<file path="config.mk">
export PLATFORM = ihp-sg13g2
export DESIGN_NAME = layer1_window_gen
export DESIGN_NICKNAME = d
export VERILOG_FILES = /design/src/rtl/layer1_window_gen.sv
export SDC_FILE = /design/constraint.sdc
export NUM_CORES = 2
export LEC_CHECK = 0
export CAP_MARGIN = 30
export CORE_ASPECT_RATIO = 1.75
export CORE_MARGIN = 24
export CORE_UTILIZATION = 45
export DETAILED_ROUTE_END_ITERATION = 8
export DONT_BUFFER_PORTS = 1
export GPL_ROUTABILITY_DRIVEN = 0
export MAX_ROUTING_LAYER = Metal4
export PLACE_DENSITY = 0.73
export RECOVER_POWER = 100
export SETUP_SLACK_MARGIN = 0.02
export SYNTH_ARGS = -nofsm -noshare
export SYNTH_HDL_FRONTEND = slang
export SYNTH_SLANG_ARGS = --single-unit
</file>
<file path="constraint.sdc">
create_clock -name clk -period 1.9 [get_ports clk]
set_input_delay 0.19 -clock clk [delete_from_list [all_inputs] [get_ports clk]]
set_output_delay 0.19 -clock clk [all_outputs]
set_load 0.1 [all_outputs]
</file>
<file path="src/rtl/layer1_window_gen.sv">
// ---------------------------------------------------------------------------
// layer1_window_gen
//   Consumer end of the layer-1 pixel delay chain. Takes a raster-order pixel
//   stream, keeps the previous two image rows in line buffers and produces one
//   3x3 window for every pixel whose window lies entirely inside the image.
//   The window goes to the layer-1 MAC array over a valid/ready handshake.
//
// Ports
//   clk, rst     clock (rising edge), synchronous active-high reset
//   in_valid     in_pixel valid
//   in_ready     block can take in_pixel this cycle
//   in_pixel     pixel, raster order
//   out_valid    out_window valid
//   out_ready    downstream takes out_window this cycle
//   out_window   3x3 window, slot k=3*row+col at [k*DATA_W +: DATA_W], slot0 top-left
//   out_row      image row of window top-left
//   out_col      image col of window top-left
//   frame_done   one-cycle pulse after the last pixel of a frame is accepted
// ---------------------------------------------------------------------------
module layer1_window_gen #(
    parameter int DATA_W = 16,
    parameter int IMG_W  = 32,
    parameter int IMG_H  = 32
) (
    input  logic                      clk,
    input  logic                      rst,
    input  logic                      in_valid,
    output logic                      in_ready,
    input  logic [DATA_W-1:0]         in_pixel,
    output logic                      out_valid,
    input  logic                      out_ready,
    output logic [9*DATA_W-1:0]       out_window,
    output logic [$clog2(IMG_H)-1:0]  out_row,
    output logic [$clog2(IMG_W)-1:0]  out_col,
    output logic                      frame_done
);

    localparam int RW = $clog2(IMG_H);
    localparam int CW = $clog2(IMG_W);

    // lb1_q holds row r-2, lb0_q holds row r-1 at the column being written
    logic [IMG_W-1:0][DATA_W-1:0] lb0_q, lb1_q;
    // Window register doubles as the output register; slot 3*wr+wc
    logic [8:0][DATA_W-1:0]       win_q, win_d;
    logic [RW-1:0]                row_q, row_d, out_row_q;
    logic [CW-1:0]                col_q, col_d, out_col_q;
    logic                         out_valid_q, frame_done_q;
    logic                         accept, last_col, last_row;

    assign in_ready   = !out_valid_q || out_ready;
    assign accept     = in_valid && in_ready;
    assign last_col   = (col_q == CW'(IMG_W - 1));
    assign last_row   = (row_q == RW'(IMG_H - 1));

    assign out_valid  = out_valid_q;
    assign out_window = win_q;
    assign out_row    = out_row_q;
    assign out_col    = out_col_q;
    assign frame_done = frame_done_q;

    // Shift columns left, new right column comes from the line buffers plus
    // the incoming pixel. Left columns carry stale data right after a row
    // wrap, but those windows (c<2) are never flagged valid.
    always_comb begin
        win_d = win_q;
        for (int wr = 0; wr < 3; wr++) begin
            win_d[3*wr+0] = win_q[3*wr+1];
            win_d[3*wr+1] = win_q[3*wr+2];
        end
        win_d[2] = lb1_q[col_q];
        win_d[5] = lb0_q[col_q];
        win_d[8] = in_pixel;
    end

    always_comb begin
        row_d = row_q;
        col_d = col_q + CW'(1);
        if (last_col) begin
            col_d = '0;
            row_d = last_row ? '0 : row_q + RW'(1);
        end
    end

    always_ff @(posedge clk) begin
        if (rst) begin
            lb0_q        <= '0;
            lb1_q        <= '0;
            win_q        <= '0;
            row_q        <= '0;
            col_q        <= '0;
            out_row_q    <= '0;
            out_col_q    <= '0;
            out_valid_q  <= 1'b0;
            frame_done_q <= 1'b0;
        end else if (accept) begin
            win_q          <= win_d;
            lb0_q[col_q]   <= in_pixel;
            lb1_q[col_q]   <= lb0_q[col_q];
            row_q          <= row_d;
            col_q          <= col_d;
            // Row/col are only meaningful when the window is valid
            out_valid_q    <= (row_q >= RW'(2)) && (col_q >= CW'(2));
            out_row_q      <= row_q - RW'(2);
            out_col_q      <= col_q - CW'(2);
            frame_done_q   <= last_row && last_col;
        end else begin
            frame_done_q <= 1'b0;
            // Drop valid only once the pending window has been taken
            if (out_ready) out_valid_q <= 1'b0;
        end
    end

endmodule

</file>
==> results.cfg <==
[sta]
fmax_ghz = 0.500
worst_pin_slew_ns = 0.553
relSlewSlack_pct = 78.0
rsz0062_at_grt = yes
finalCritPeriodShare_pct = 105
fanout_violations = 1
layout_setup_ws_ns = -0.101
drv_slew = 0
hold_viol_final = 0
finalSetupViolCount = 125
period_minus_slack_ns = 2.00
hold-worst-slack_ns = 0.181
skew_ns = 0.0285

[global_route]
grt_use_total_pct = 17.2
use_metal3_pct = 15.0
grt_pass1_vias = 50900
grt_pass1_wl_um = 434000
grt_use_metal4_pct = 4.30
metal2_usage_pct = 32.8
overflow = 0
grt_max_degree = 34
antenna_found_initial = 4
busiest_layer = Metal2

[run_status]
violations = max-fanout violations, negative setup slack
status = finished with violations

[worst_setup_path]
critPathKind = reg -> reg
cp_data_arrival_time_ns = 2.31
end_kind = register
start_kind = register
reg2reg_slack_ns = -0.10
cp.required_ns = 2.21
worstPathMaxFanout = 7

[die]
die_h_um = 717
die_x_um = 431
tapCellCount = 0
die-area_um2 = 309000
coreArea_um2 = 255000
io_pins = 177
row_count = 176
initial_core_util_pct = 45.3

[routing]
wl_per_cell_um = 38.5
drc = 0
drt_iter0_drc = 5307
drt_first_pass_iters = 6
routed-wl-metal4_um = 50000
metal2_length_um = 159000
vias = 55400
ant_nets = 0
wirelength_um = 316000
vias_per_cell = 6.74
route.metal3.wl_um = 107000

[yosys]
yosysSeqAreaShare_pct = 50.6
synth-seq-cells = 1190
syn_avg_cell_area_um2 = 18.5
ys_top_cells_by_count = nand2_1 (1,321), dfrbpq_1 (1,190), a21oi_1 (715)
synth_area_leaders = dfrbpq_1 (51%), nand2_1 (8.3%), a21oi_2 (6.1%)
synth_top_cell_by_area = dfrbpq_1
synth_most_common_cell = nand2_1
yosys_warnings = 1
synthDistinctLibCells = 40
synth_cells = 6228
syn_area_um2 = 115000
yosysTopAreaCellShare_pct = 50.6
ys.flop_type = dfrbpq_1

[cts]
insertion_delay_ns = 0.44
clock-sinks = 1190
htree_levels = 5
cts_buffer_depth = 4
cts_root_buffer = buf_16
clk_pin_slew_worst_paths_ns = 0.03
cts_made_buffers = 198
cts_tree = built

[placed_design]
dp_hpwl_um = 233000
port_buffers = 0
dp.cells = 7776

[power]
p_seq_share_pct = 54.9
pwr-share-clk_pct = 38.2
sw_frac_of_total_pct = 17.4
powerDensity_nw_per_um2 = 449
vdd_drop_max_uv = 13900
intPower_w = 0.0523
pwr-share-comb_pct = 6.9
p_sw_w = 0.0110
p_leak_nw = 8200

[final_layout]
drive_gt1_share_pct = 18.9
final_nets = 8207
stdcell_count = 8209
area_growth_pct = 22.2

[job]
cap_violations = 0

[min_path]
min_path_type = in -> reg
critical path, stage by stage, from the launching register on:
cell      delay (ns)
dfrbpq_1        0.29
nor2b_2         0.14
buf_8           0.13
buf_1           0.16
nand3_1         0.15
nand4_1         0.36
nor4_2          0.23
buf_8           0.16
buf_1           0.10
buf_8           0.09
a21oi_2         0.05
per-stage QoR:
stage	TNS [ns]	power [W]	worst slack, ns	instance area [µm²]	utilization, %
floorplan	0	0.0375	0.306	124000	-
global placement	-252.93	0.0382	-0.562	124000	48.8
detailed placement	-79.29	0.0383	-0.555	125000	49.1
CTS	-4.70	0.0627	-0.0924	138000	54.1
global route	-33.54	0.0643	-0.133	141000	55.3
finish	-4.93	0.0633	-0.101	141000	55.3
logic make-up after synthesis:
kind of cell / share of synthesized area (%)
simple gates: 13.6
compound gates: 16.5
flops: 50.6
buf+inv: 11.3
mux: 7.90
xor+xnor: 0.151
other cells: 0.00630
what timing repair did:
action / in CTS / in global routing
setup buffers: 50 / 71
gates resized for setup: 249 / 226
endpoints found under the setup margin: 697 / 618
endpoints found under the hold margin: 514 / 1
hold buffers: 21 / 1
pin swaps: 120 / 143
cell type report:
type | count | area (µm²)
clock buffer | 209 | 9480
multi-input combinational | 4188 | 44400
tie | 1190 | 8640
inverter | 8 | 59.9
fill | 13000 | 114000
timing repair buffer | 1411 | 19900
antenna | 12 | 65.3
clock inverter | 1 | 7.26
sequential | 1190 | 58300
routing by layer:
| metal | part of all wire (%) | vias to the layer above |
|---|---|---|
| Metal1 | - | 25100 |
| Metal2 | 50 | 26400 |
| Metal3 | 34 | 3800 |
| Metal4 | 16 | 0 |
| Metal5 | 0 | - |
cells in the final DEF (no fill, tap or decap), types with 3 or more instances in the layout:
cell type,count
dfrbpq_1,1188
buf_2,243
buf_4,140
buf_16,328
a22oi_1,9
a221oi_1,5
a21oi_1,677
and2_1,37
nor2_2,17
tiehi,1190
nand3_1,333
nor2b_1,7
xnor2_1,9
antennanp,12
nand2_2,18
nor3_2,4
mux2_2,12
a21o_1,4
o21ai_1,574
nor4_2,32
a21oi_2,526
buf_8,212
nand4_1,96
or2_1,13
mux4_1,56
nor3_1,3
buf_1,675
inv_2,4
dlygate4sd3_1,22
nand2_1,1316
nor2_1,27
mux2_1,372
inv_1,3
nand2b_1,16
xor2_1,3
nor2b_2,7
power by group through the flow:
stage / Clock, W / Sequential (W) / Combinational [W]
5_1_grt: 0.0249 / 0.0348 / 0.00458
3_3_place_gp: 0 / 0.0350 / 0.00313
3_5_place_dp: 0 / 0.0350 / 0.00322
6_report: 0.0241 / 0.0348 / 0.00436
2_1_floorplan: 0 / 0.0347 / 0.00284
4_1_cts: 0.0240 / 0.0348 / 0.00388
sequential cells by signal, indices dropped and copies added (netlist names):
register and count:
out_row 5, out_window 144, out_col 5, out_valid 1, col_q 5, frame_done 1, lb0_q 512, lb1_q 512
row_q 5
worst paths after layout:
path	from	to	cells after the start
worst max-delay path	col_q[2]	lb1_q[123]	10
worst min-delay path	in_valid	lb1_q[191]	4
worst max register to register	col_q[2]	lb1_q[123]	10
worst min register to register	lb0_q[321]	lb0_q[321]	2
Note: power is estimated with default switching activity, not from simulation.
